===== config.mk =====
export PLATFORM = ihp-sg13g2
export DESIGN_NAME = lsu_align
export DESIGN_NICKNAME = d
export VERILOG_FILES = /design/src/rtl/lsu_align.sv
export SDC_FILE = /design/constraint.sdc
export NUM_CORES = 1
export LEC_CHECK = 0
export BUFFER_PORTS_ARGS = -buffer_cell sg13g2_buf_2
export CORE_MARGIN = 25
export CORE_UTILIZATION = 55
export CTS_CLUSTER_SIZE = 4
export DETAILED_ROUTE_END_ITERATION = 6
export GPL_ROUTABILITY_DRIVEN = 0
export PLACE_DENSITY_LB_ADDON = 0.05
export SYNTH_ARGS = -nofsm -noshare
export SYNTH_HDL_FRONTEND = slang
export SYNTH_SLANG_ARGS = --single-unit

===== constraint.sdc =====
create_clock -name i_clk -period 2.9 [get_ports i_clk]
set_clock_uncertainty 0.15 [all_clocks]
set_input_delay 0.87 -clock i_clk [delete_from_list [all_inputs] [get_ports i_clk]]
set_output_delay 0.87 -clock i_clk [all_outputs]
set_load 0.02 [all_outputs]

===== src/rtl/lsu_align.sv =====
// lsu_align: load/store alignment unit between the MEM stage and data memory.
//
// Turns a RISC-V load/store request (funct3, byte address, store data) into
// data-memory controls and extracts/extends load data. Misaligned accesses are
// either split into sequential single-byte accesses (MISALIGN_EN=1, pipeline
// stalled until the last byte) or rejected with o_misalign (MISALIGN_EN=0).
//
// Ports:
//   i_clk, i_rstn        clock, asynchronous active-low reset
//   i_req_valid/we       request present / 1 = store
//   i_req_funct3         000 b, 001 h, 010 w, 100 bu, 101 hu (others = w)
//   i_req_addr/wdata/pc  byte address, unshifted store data, instruction pc
//   i_dm_rd              data-memory read word (combinational on o_dm_a)
//   o_dm_we/amp/a/wd/pc  data-memory write enable, byte mask, address, data, pc
//   o_ld_data            extended load result, valid when o_stall=0
//   o_stall              hold the MEM-stage request stable
//   o_misalign           misaligned request rejected (MISALIGN_EN=0 only)
module lsu_align #(
    parameter int unsigned XLEN        = 32,
    parameter int unsigned ADDR_SIZE   = 32,
    parameter bit          MISALIGN_EN = 1'b1
) (
    input  logic                 i_clk,
    input  logic                 i_rstn,
    input  logic                 i_req_valid,
    input  logic                 i_req_we,
    input  logic [2:0]           i_req_funct3,
    input  logic [ADDR_SIZE-1:0] i_req_addr,
    input  logic [XLEN-1:0]      i_req_wdata,
    input  logic [ADDR_SIZE-1:0] i_req_pc,
    input  logic [XLEN-1:0]      i_dm_rd,
    output logic                 o_dm_we,
    output logic [3:0]           o_dm_amp,
    output logic [ADDR_SIZE-1:0] o_dm_a,
    output logic [XLEN-1:0]      o_dm_wd,
    output logic [ADDR_SIZE-1:0] o_dm_pc,
    output logic [XLEN-1:0]      o_ld_data,
    output logic                 o_stall,
    output logic                 o_misalign
);

    typedef enum logic [0:0] {StIdle, StSplit} state_e;

    state_e                r_state, w_state_d;
    logic [1:0]            r_cnt, w_cnt_d;
    logic [ADDR_SIZE-1:0]  r_addr, r_pc;
    logic [XLEN-1:0]       r_wdata;
    logic [2:0]            r_funct3;
    logic                  r_we;
    logic [XLEN-1:0]       r_ld_buf, w_ld_buf_d;
    logic                  w_latch;

    logic [1:0]            w_req_last;
    logic [1:0]            w_r_last;
    logic                  w_req_mis;
    logic [XLEN-1:0]       w_req_rd;
    logic [ADDR_SIZE-1:0]  w_split_a;
    logic [7:0]            w_req_byte;
    logic [7:0]            w_split_byte;
    logic [XLEN-1:0]       w_asm;

    // Index of the last byte of the access: 0 (b), 1 (h), 3 (w).
    function automatic logic [1:0] last_idx(input logic [2:0] f3);
        case (f3[1:0])
            2'b00:   return 2'd0;
            2'b01:   return 2'd1;
            default: return 2'd3;
        endcase
    endfunction

    // Sign- or zero-extend the low byte/half of v; funct3[2] selects zero-extend.
    function automatic logic [XLEN-1:0] extend(input logic [2:0] f3, input logic [1:0] last,
                                               input logic [XLEN-1:0] v);
        case (last)
            2'd0:    return f3[2] ? {{(XLEN-8){1'b0}}, v[7:0]} : {{(XLEN-8){v[7]}}, v[7:0]};
            2'd1:    return f3[2] ? {{(XLEN-16){1'b0}}, v[15:0]} : {{(XLEN-16){v[15]}}, v[15:0]};
            default: return v;
        endcase
    endfunction

    assign w_req_last   = last_idx(i_req_funct3);
    assign w_r_last     = last_idx(r_funct3);
    assign w_req_mis    = ((w_req_last == 2'd1) && i_req_addr[0]) ||
                          ((w_req_last == 2'd3) && (i_req_addr[1:0] != 2'b00));
    // For aligned accesses this places the addressed byte/half in the low bits.
    assign w_req_rd     = i_dm_rd >> {i_req_addr[1:0], 3'b000};
    assign w_req_byte   = w_req_rd[7:0];
    assign w_split_a    = r_addr + {{(ADDR_SIZE-2){1'b0}}, r_cnt};
    assign w_split_byte = 8'(i_dm_rd >> {w_split_a[1:0], 3'b000});

    always_ff @(posedge i_clk or negedge i_rstn) begin
        if (!i_rstn) begin
            r_state  <= StIdle;
            r_cnt    <= 2'd0;
            r_addr   <= '0;
            r_pc     <= '0;
            r_wdata  <= '0;
            r_funct3 <= 3'b000;
            r_we     <= 1'b0;
            r_ld_buf <= '0;
        end else begin
            r_state  <= w_state_d;
            r_cnt    <= w_cnt_d;
            r_ld_buf <= w_ld_buf_d;
            if (w_latch) begin
                r_addr   <= i_req_addr;
                r_pc     <= i_req_pc;
                r_wdata  <= i_req_wdata;
                r_funct3 <= i_req_funct3;
                r_we     <= i_req_we;
            end
        end
    end

    always_comb begin
        w_state_d  = r_state;
        w_cnt_d    = r_cnt;
        w_ld_buf_d = r_ld_buf;
        w_latch    = 1'b0;
        w_asm      = r_ld_buf;
        o_dm_we    = 1'b0;
        o_dm_amp   = 4'b0000;
        o_dm_a     = i_req_addr;
        o_dm_wd    = i_req_wdata;
        o_dm_pc    = i_req_pc;
        o_ld_data  = '0;
        o_stall    = 1'b0;
        o_misalign = 1'b0;

        unique case (r_state)
            StIdle: begin
                if (i_req_valid) begin
                    if (!w_req_mis) begin
                        o_dm_we = i_req_we;
                        unique case (w_req_last)
                            2'd0:    o_dm_amp = 4'b0001 << i_req_addr[1:0];
                            2'd1:    o_dm_amp = i_req_addr[1] ? 4'b1100 : 4'b0011;
                            default: o_dm_amp = 4'b1111;
                        endcase
                        o_ld_data = extend(i_req_funct3, w_req_last, w_req_rd);
                    end else if (MISALIGN_EN) begin
                        // Byte 0 goes straight from the request; the rest from latches.
                        o_dm_we          = i_req_we;
                        o_dm_amp         = 4'b0001 << i_req_addr[1:0];
                        o_stall          = 1'b1;
                        w_latch          = 1'b1;
                        w_ld_buf_d[7:0]  = w_req_byte;
                        w_cnt_d          = 2'd1;
                        w_state_d        = StSplit;
                    end else begin
                        o_misalign = 1'b1;
                    end
                end
            end
            StSplit: begin
                o_dm_a   = w_split_a;
                o_dm_pc  = r_pc;
                o_dm_we  = r_we;
                o_dm_wd  = r_wdata >> {r_cnt, 3'b000};
                o_dm_amp = 4'b0001 << w_split_a[1:0];
                w_asm[{r_cnt, 3'b000} +: 8] = w_split_byte;
                w_ld_buf_d = w_asm;
                if (r_cnt == w_r_last) begin
                    o_ld_data = extend(r_funct3, w_r_last, w_asm);
                    w_cnt_d   = 2'd0;
                    w_state_d = StIdle;
                end else begin
                    o_stall = 1'b1;
                    w_cnt_d = r_cnt + 2'd1;
                end
            end
            default: w_state_d = StIdle;
        endcase

        // Reset must silence the memory and release the pipeline immediately.
        if (!i_rstn) begin
            o_dm_we    = 1'b0;
            o_dm_amp   = 4'b0000;
            o_stall    = 1'b0;
            o_ld_data  = '0;
            o_misalign = 1'b0;
        end
    end

endmodule


# Word level (Yosys, flattened, before mapping)
# Cells that the tools add are included.
# totals
elab_cells,76
in_bits,135
ff_bits,135
output_inout_bits,135
# classes
n_addsub,3
mux,39
reduce_logical,9
n_shift,7
bitwise,1
eq_ne,8
# ops
operator,count
$mux 32,11
$pmux 32 s2,3
$shr 32x5->32,2
$add 32x2->32,1
$bwmux 32,1
$shift 8x7->32 const A,1
$shiftx 8x7->32,1
$shr 32x5->8,1
$mux 4,4
$mux 8,2
$pmux 4 s2,2
$pmux 8 s2,1
$pmux 2 s2,3
$eq 2x1->1 const B,4
$logic_not 2->1,4
$shl 1x2->4 const A,2
$mux 1,7
$neg 5->7,1
$mux 2,3
$ne 2x2->1 const B,2
$pmux 1 s2,2
$add 2x1->2 const B,1
$eq 2x2->1,1
$eq 2x2->1 const B,1
other kinds (5),6

# Logic depth before layout (Yosys ltp)
# Gate-level depths: netlist of run 1.
# depth
depth_word,9
ltp_mapped,10
mapped_depth_nobuf,5

# Least setup slack after synthesis of run 1
# Ideal clock, no wire load.
# synth_timing
path_type,input-to-output
from,input i_req_addr[1]
to,output o_ld_data[23]
slack_ns,-0.043
n_path_buf,3
cell_stages,8
t_arrival_ns,1.923
t_required_ns,1.880
cell_sequence,buf_4 -> inv_1 -> mux4_1 -> and3_1 -> buf_4 -> buf_8 -> a221oi_1 -> nand3_1
# synth_between
elab_chain_cells,7
elab_cells_between_ends,11
cone_classes,1 x shift; 7 x mux; 3 x reduce/logical
# synth_lines
item,line_no,rtl
from (decl),28,"input logic [ADDR_SIZE-1:0] i_req_addr,"
$shr 32x5->32 or $reduce_bool 2->1 (tied branches),"86, 84",
"$mux 32, or another cell as far along",76,"2'd1: return f3[2] ? {{(XLEN-16){1'b0}}, v[15:0]} : {{(XLEN-16){v[15]}}, v[15:0]};"
$pmux 32 s2 or $logic_or 1x1->1 (tied branches),"74, 83",
$mux 32 (*),133,if (!w_req_mis) begin
$mux 32 (*),132,if (i_req_valid) begin
$pmux 32 s2 (*),130,unique case (r_state)
$mux 32 (*),176,if (!i_rstn) begin
to (decl),37,"output logic [XLEN-1:0] o_ld_data,"
# Every way passes the cells marked *; elsewhere a longest branch is shown, timed or not.

# Worst setup path in the final report of run 1
# layout_timing
from,input i_dm_rd[23]
to,output o_ld_data[31]
# layout_between
elab_chain_cells,8
elab_cells_between_ends,15
cone_classes,3 x shift; 12 x mux
# layout_lines
item,line_no,rtl
from (decl),31,"input logic [XLEN-1:0] i_dm_rd,"
$shr 32x5->8,89,"assign w_split_byte = 8'(i_dm_rd >> {w_split_a[1:0], 3'b000});"
$shiftx 8x7->32,161,"w_asm[{r_cnt, 3'b000} +: 8] = w_split_byte;"
$bwmux 32,161,
$mux 32 (on tied branches),"76, 75",
$pmux 32 s2,74,case (last)
$mux 32,163,if (r_cnt == w_r_last) begin
$pmux 32 s2 (*),130,
$mux 32 (*),176,
# Marks and branches as above.

==> impl_metrics.env, run 1 <==
export IMPL_syn_area_um2=17000
export IMPL_antenna_cells=0
export IMPL_fin_area_um2=21900
export IMPL_critPathKind="input port to primary output"
export IMPL_synthToLayoutAreaGrowth_pct=29.0
export IMPL_antenna_found_initial=0
export IMPL_cts_clk_slew_worst_paths_ns=0.02
export IMPL_via_count=9355
export IMPL_grt_pass1_vias=9590
export IMPL_std_cell_rows=46
export IMPL_cts_hold_buffers=0
export IMPL_dp_cells=1415
export IMPL_final_max_slew_viol_count=0
export IMPL_ant_nets=0
export IMPL_multi_input_area_um2=9440
export IMPL_die_w_um=226
export IMPL_hold_viol=0
export IMPL_core_um2=30400
export IMPL_cap_viol_max_count=0
export IMPL_boundaryPins=270
export IMPL_io_buffers=268
export IMPL_cp_max_fo=6
export IMPL_insertion_delay_ns=0.37
export IMPL_cpPeakStageDelay_ns=0.20
export IMPL_synth_top_area_share=0.367
export IMPL_p_leak_nw=690
export IMPL_worst_slew_pin_slew_ns=0.376
export IMPL_crit_chain="buf_2 -> mux2_1 -> mux4_1 -> and3_2 -> buf_1 -> nor4_2 -> nand3_1 -> buf_2"
export IMPL_clockBufferDepth=3
export IMPL_violations="fanout limit, setup timing"
export IMPL_n_fill_cell=1478
export IMPL_firstDrtPassIters=5
export IMPL_drc=0
export IMPL_cts_sinks=127
export IMPL_tritoncts="built"
export IMPL_start_util=0.558
export IMPL_drt_iter0_markers=510
export IMPL_crit_family="simple AND/OR/NAND/NOR gates"
export IMPL_synth_fp_nets=1198
export IMPL_viasPerCell=6.23
export IMPL_dp_hpwl_um=37000
export IMPL_tap_cells=0
export IMPL_power_density_nw_per_um2=511
export IMPL_ir_drop_v=0.0103
export IMPL_synth_distinct_cells=37
export IMPL_yosysWarnings=1
export IMPL_synth_area_leader_cell="dfrbpq_1"
export IMPL_htreeDepth=5
export IMPL_placed_cell_area_um2=19900
export IMPL_die_area_um2=50900
export IMPL_worstSetupEndpointType="primary output"
export IMPL_wire_per_inst_um=30.3
export IMPL_register_area_um2=6230
export IMPL_drv_fanout=1
export IMPL_grt_pass1_wl_um=67000
export IMPL_utilization=0.720
export IMPL_holdWs_ns=0.131
export IMPL_status="finished, violations left"
export IMPL_period_needed_ns=2.93
export IMPL_syn_instance_count=1063
export IMPL_setup_viol=3
export IMPL_yosys_top_cells_area="dfrbpq_1, mux2_1, o21ai_1"
export IMPL_critical_path_most_common_cell="buf_2"
export IMPL_max_slew_margin=0.850
export IMPL_pre_cts_ws_ns=-0.0885
export IMPL_synthMostInstantiatedCell="mux2_1"
export IMPL_critPathLaunchType="input port"
export IMPL_layout_setup_ws_ns=-0.0346
export IMPL_cts_root_buffer="buf_8"
export IMPL_critPathBufInv=3
export IMPL_die_y_um=226
export IMPL_crit_slowest_cell="mux4_1"
export IMPL_ys_ff_latch=127
export IMPL_grt_usage=0.114
export IMPL_rsz0062_at_grt="true"
export IMPL_globalRouteOverflowTotal=0
export IMPL_fin_nets=1637
export IMPL_cts_made_buffers=49
export IMPL_period_share=1.01
export IMPL_grt_max_degree=17
export IMPL_synth_seq_area_share=0.367
export IMPL_cp_arrival_ns=1.91
export IMPL_hold_path_class="flip-flop to flip-flop"
export IMPL_synthTopCellsByCount="mux2_1, dfrbpq_1, nand2_1, o21ai_1"
export IMPL_stdcell_count=1501
export IMPL_wl_um=45500
export IMPL_max_freq_mhz=341
export IMPL_yosys_most_used_dff="dfrbpq_1"
export IMPL_drive_above_1_share=0.263
export IMPL_required_ns=1.88
export IMPL_avgSynthCellArea_um2=16.0
[metal layers]
| metal | GRT usage | routed length [µm] | up-vias |
|---|---|---|---|
| Metal1 | - | - | 4742 |
| Metal2 | 0.262 | 22000 | 4342 |
| Metal3 | 0.199 | 21900 | 267 |
| Metal4 | 0.00249 | 1480 | 4 |
| Metal5 | 0 | 60 | - |
[repair_timing]
item                       in CTS  in global routing
pin swaps                      12                 31
setup buffers                  14                 25
gates resized for setup        12                 32
setup endpoints to repair      47                 48
[power breakdown]
group	total (mW)	internal, mW	switching [mW]
clock	2.29	1.63	0.659
sequential	4.01	3.57	0.442
combinational	4.89	2.28	2.61
total	11.2	7.48	3.71
[registers in the layout (all words and copies together), names as in the netlist]
register  count
r_addr       32
r_pc         32
r_wdata      32
r_ld_buf     24
r_funct3      3
r_cnt         2
r_state       1
r_we          1
[worst paths after layout]
path,start,end,slack [ns],cells after the start
max,i_dm_rd[23],o_ld_data[31],-0.03,8
min,r_ld_buf[8],r_ld_buf[8],0.13,2
max reg2reg,r_state,r_addr[24],0.92,8
min reg2reg,r_ld_buf[8],r_ld_buf[8],0.13,2
max in group asynchronous,i_rstn,r_pc[20],0.87,7
min in group asynchronous,i_rstn,r_addr[1],0.86,4
[cell usage in the layout, fill, tap and decap left out, types with 2 or more instances in the layout]
| cell | n |
|---|---|
| mux2_2 | 3 |
| buf_16 | 18 |
| nor2b_1 | 13 |
| or2_1 | 16 |
| nand3b_1 | 8 |
| a21o_1 | 4 |
| buf_1 | 173 |
| or3_1 | 7 |
| xor2_1 | 7 |
| a22oi_1 | 15 |
| buf_8 | 46 |
| nor3_1 | 18 |
| nor4_2 | 8 |
| nor2_1 | 73 |
| inv_1 | 40 |
| nand2_1 | 79 |
| mux2_1 | 201 |
| buf_2 | 300 |
| dfrbpq_2 | 6 |
| buf_4 | 6 |
| and2_1 | 15 |
| or4_1 | 4 |
| o21ai_1 | 80 |
| dfrbpq_1 | 121 |
| and3_1 | 3 |
| xnor2_1 | 27 |
| a21oi_1 | 73 |
| inv_2 | 2 |
| nand2b_1 | 25 |
| a221oi_1 | 40 |
| nand4_1 | 10 |
| nor4_1 | 2 |
| nand3_1 | 49 |
[per-stage QoR]
stage	TNS, ns	total power [mW]
after floorplan	0	7.11
after global placement	-0.654	8.61
after detailed placement	-1.13	8.66
after CTS	0	11.0
after global routing	-1.96	11.8
final	-0.0640	11.2
[final cells by class]
| cell class | instances | area share |
|---|---|---|
| sequential | 127 | 0.285 |
| inverter | 41 | 0.0104 |
| tie | 1 | 0.000332 |
| clock inverter | 1 | 0.000249 |
| clock buffer | 49 | 0.0687 |
| timing repair buffer | 494 | 0.204 |
| multi-input combinational | 788 | 0.432 |
[logic make-up (layout without fill, tap and decap cells)]
| logic type | count (synthesis) | after routing | synth area share |
|---|---|---|---|
| muxes | 205 | 205 | 0.221 |
| xor gates and xnor gates | 34 | 34 | 0.0291 |
| DFF | 127 | 127 | 0.367 |
| buffers and inverters | 147 | 585 | 0.0803 |
| other | 1 | 1 | 0.000428 |
| AOI/OAI and AO/OA | 212 | 212 | 0.129 |
| and+or+nand+nor | 337 | 337 | 0.174 |
[worst min-delay path, delay by kind of cell, from the launching register on]
kind / cells / cell delay, ns
flops: 1 / 0.17
simple gates: 1 / 0.04
compound gates: 1 / 0.04
Note: power is estimated with default switching activity, not from simulation.
==> inputs of run 2 (changes only) <==
- ABC_AREA: default -> 1
==> run 2 against run 1 <==
The run still ends with fanout limit, setup timing unresolved. Synthesized area is 3.3% lower. Clock-buffer cell count stayed put. Maximum frequency is 10% lower. Core utilization is 4.6 points higher. Combinational power is 16% higher. Synthesized cell count is 25% higher. Critical path type is now flip-flop to primary output. Highest routed layer unchanged.
==> impl_metrics.env, run 2 <==
export IMPL_drive_above_1_share=0.258
export IMPL_tritoncts="built"
export IMPL_ir_drop_v=0.0134
export IMPL_cts_sinks=135
export IMPL_core_um2=29200
export IMPL_synthTopCellsByCount="nand2_1, o21ai_1, a21oi_1"
export IMPL_cts_hold_buffers=0
export IMPL_syn_area_um2=16400
export IMPL_worstSetupEndpointType="primary output"
export IMPL_ant_nets=0
export IMPL_max_freq_mhz=306
export IMPL_synth_xor_area_share=0.0124
export IMPL_synthToLayoutAreaGrowth_pct=36.6
export IMPL_globalRouteOverflowTotal=0
export IMPL_synth_mux_area_frac=0.0122
export IMPL_fin_nets=1935
export IMPL_layout_commonest_cell="buf_2"
export IMPL_wl_um=46700
export IMPL_synth_fp_nets=1460
export IMPL_antenna_found_initial=0
export IMPL_antenna_cells=0
export IMPL_yosys_most_used_dff="dfrbpq_1"
export IMPL_ys_ff_latch=135
export IMPL_die_w_um=223
export IMPL_grt_max_degree=17
export IMPL_synth_compound_area_frac=0.249
export IMPL_synthSimpleGateAreaFrac=0.225
export IMPL_setup_viol=45
export IMPL_yosys_top_cells_area="dfrbpq_1, nand2_1, o21ai_1"
export IMPL_drv_fanout=1
export IMPL_hold_path_class="flip-flop to flip-flop"
export IMPL_n_fill_cell=1382
export IMPL_cp_max_fo=4
export IMPL_required_ns=1.88
export IMPL_power_density_nw_per_um2=537
export IMPL_synthMostInstantiatedCell="nand2_1"
export IMPL_cts_made_buffers=49
export IMPL_synth_distinct_cells=28
export IMPL_pre_cts_ws_ns=-0.158
export IMPL_viasPerCell=5.88
export IMPL_start_util=0.561
export IMPL_yosysWarnings=1
export IMPL_wire_per_inst_um=25.9
export IMPL_period_share=1.13
export IMPL_cap_viol_max_count=0
export IMPL_grt_pass1_vias=10323
export IMPL_status="finished, violations left"
export IMPL_final_cell_mix="buf_2, nand2_1, buf_1"
export IMPL_std_cell_rows=45
export IMPL_cts_clk_slew_worst_paths_ns=0.02
export IMPL_worst_slew_pin_slew_ns=0.394
export IMPL_io_buffers=268
export IMPL_die_area_um2=49600
export IMPL_grt_usage=0.120
export IMPL_rsz0062_at_grt="true"
export IMPL_synth_top_area_share=0.403
export IMPL_boundaryPins=270
export IMPL_drt_iter0_markers=696
export IMPL_htreeDepth=5
export IMPL_syn_instance_count=1325
export IMPL_grt_pass1_wl_um=68600
export IMPL_clockBufferDepth=3
export IMPL_insertion_delay_ns=0.36
export IMPL_synth_area_leader_cell="dfrbpq_1"
export IMPL_final_max_slew_viol_count=0
export IMPL_critPathKind="flip-flop to primary output"
export IMPL_drc=0
export IMPL_power_mw=12.0
export IMPL_cp_arrival_ns=2.25
export IMPL_critPathLaunchType="flip-flop"
export IMPL_synth_comb_area_leader="compound AO/OA/AOI/OAI gates"
export IMPL_die_y_um=223
export IMPL_layout_setup_ws_ns=-0.371
export IMPL_dp_hpwl_um=37300
export IMPL_max_slew_margin=0.843
export IMPL_avgSynthCellArea_um2=12.4
export IMPL_hold_viol=0
export IMPL_cts_root_buffer="buf_8"
export IMPL_synth_seq_area_share=0.403
export IMPL_violations="fanout limit, setup timing"
export IMPL_via_count=10606
export IMPL_firstDrtPassIters=7
export IMPL_tap_cells=0
export IMPL_period_needed_ns=3.27
export IMPL_p_leak_nw=592
export IMPL_holdWs_ns=0.142
==> run 2: cell types whose count changed after synthesis, sizes merged, moves of 19 or more <==
cell / change
a21oi: +97
a221oi: -24
a22oi: +19
inv: +119
mux2: -193
nand2: +179
nor2: +74
o21ai: +118
==> run 2: timing repair <==
action | 4_1_cts | 5_1_grt
pin swaps | 12 | 20
endpoints found under the setup margin | 52 | 66
resized for setup | 42 | 101
setup buffers | 40 | 15
==> run 2: stage by stage <==
step                      TNS (ns)  utilization  instance area (µm²)  cells
final                       -10.37        0.766                22400   1805
after global routing        -17.72        0.766                22400   1805
after CTS                    -8.05        0.749                21900   1816
after detailed placement     -2.73        0.682                19900   1721
after global placement       -1.85        0.682                19900   1721
after floorplan             -0.414            -                16600   1325
==> run 2: worst max-delay path, stage by stage, from the launching register on <==
cell and delay [ns]:
dfrbpq_2 0.19, nand2_2 0.07, o21ai_1 0.12, buf_1 0.10, nand4_1 0.17, nor3_2 0.13, nand4_1 0.18, nor3_2 0.15
nand4_1 0.14, buf_2 0.13, buf_8 0.09, inv_4 0.03, nand3_1 0.08, xor2_1 0.12, a21oi_1 0.08, buf_2 0.11
==> run 2: layout make-up <==
cell class / instances / area (µm²) / area share
multi-input cells: 936 / 8530 / 0.381
flip-flops and latches: 135 / 6620 / 0.295
repair buffers: 517 / 4760 / 0.213
clock buffers: 49 / 1500 / 0.0671
inverters: 160 / 934 / 0.0417
clock inverters: 7 / 38.1 / 0.00170
tie cells: 1 / 7.26 / 0.000324
==> run 2: path summary, 6_finish.rpt <==
path / slack, ns / start / end / cells after the start
worst min-delay path: 0.14 / r_wdata[4] / r_wdata[4] / 2
worst max register to register: 1.14 / r_state / r_addr[24] / 7
min in group asynchronous: 0.79 / i_rstn / r_wdata[9] / 2
max in group asynchronous: 0.90 / i_rstn / r_pc[16] / 6
worst max-delay path: -0.37 / r_addr[0] / o_dm_a[25] / 15
worst min register to register: 0.14 / r_wdata[4] / r_wdata[4] / 2
==> run 2: kinds of logic (layout without fill, tap and decap cells) <==
family,Yosys count,count (layout)
mux,11,11
flops,135,135
buf+inv,253,733
xor+xnor,14,14
simple gates,482,482
other cells,1,1
compound gates,429,429
==> run 2: routing by layer <==
layer | track usage | wire length (µm) | part of all wire
Metal2 | 0.286 | 22400 | 0.48
Metal3 | 0.197 | 21300 | 0.46
Metal4 | 0.00762 | 2950 | 0.063
Metal5 | 0 | 42 | 0.00090
==> run 2: power by group <==
part / switching, mW / internal (mW) / total, mW
Combinational: 3.54 / 2.13 / 5.67
Sequential: 0.352 / 3.70 / 4.05
Clock: 0.676 / 1.64 / 2.32
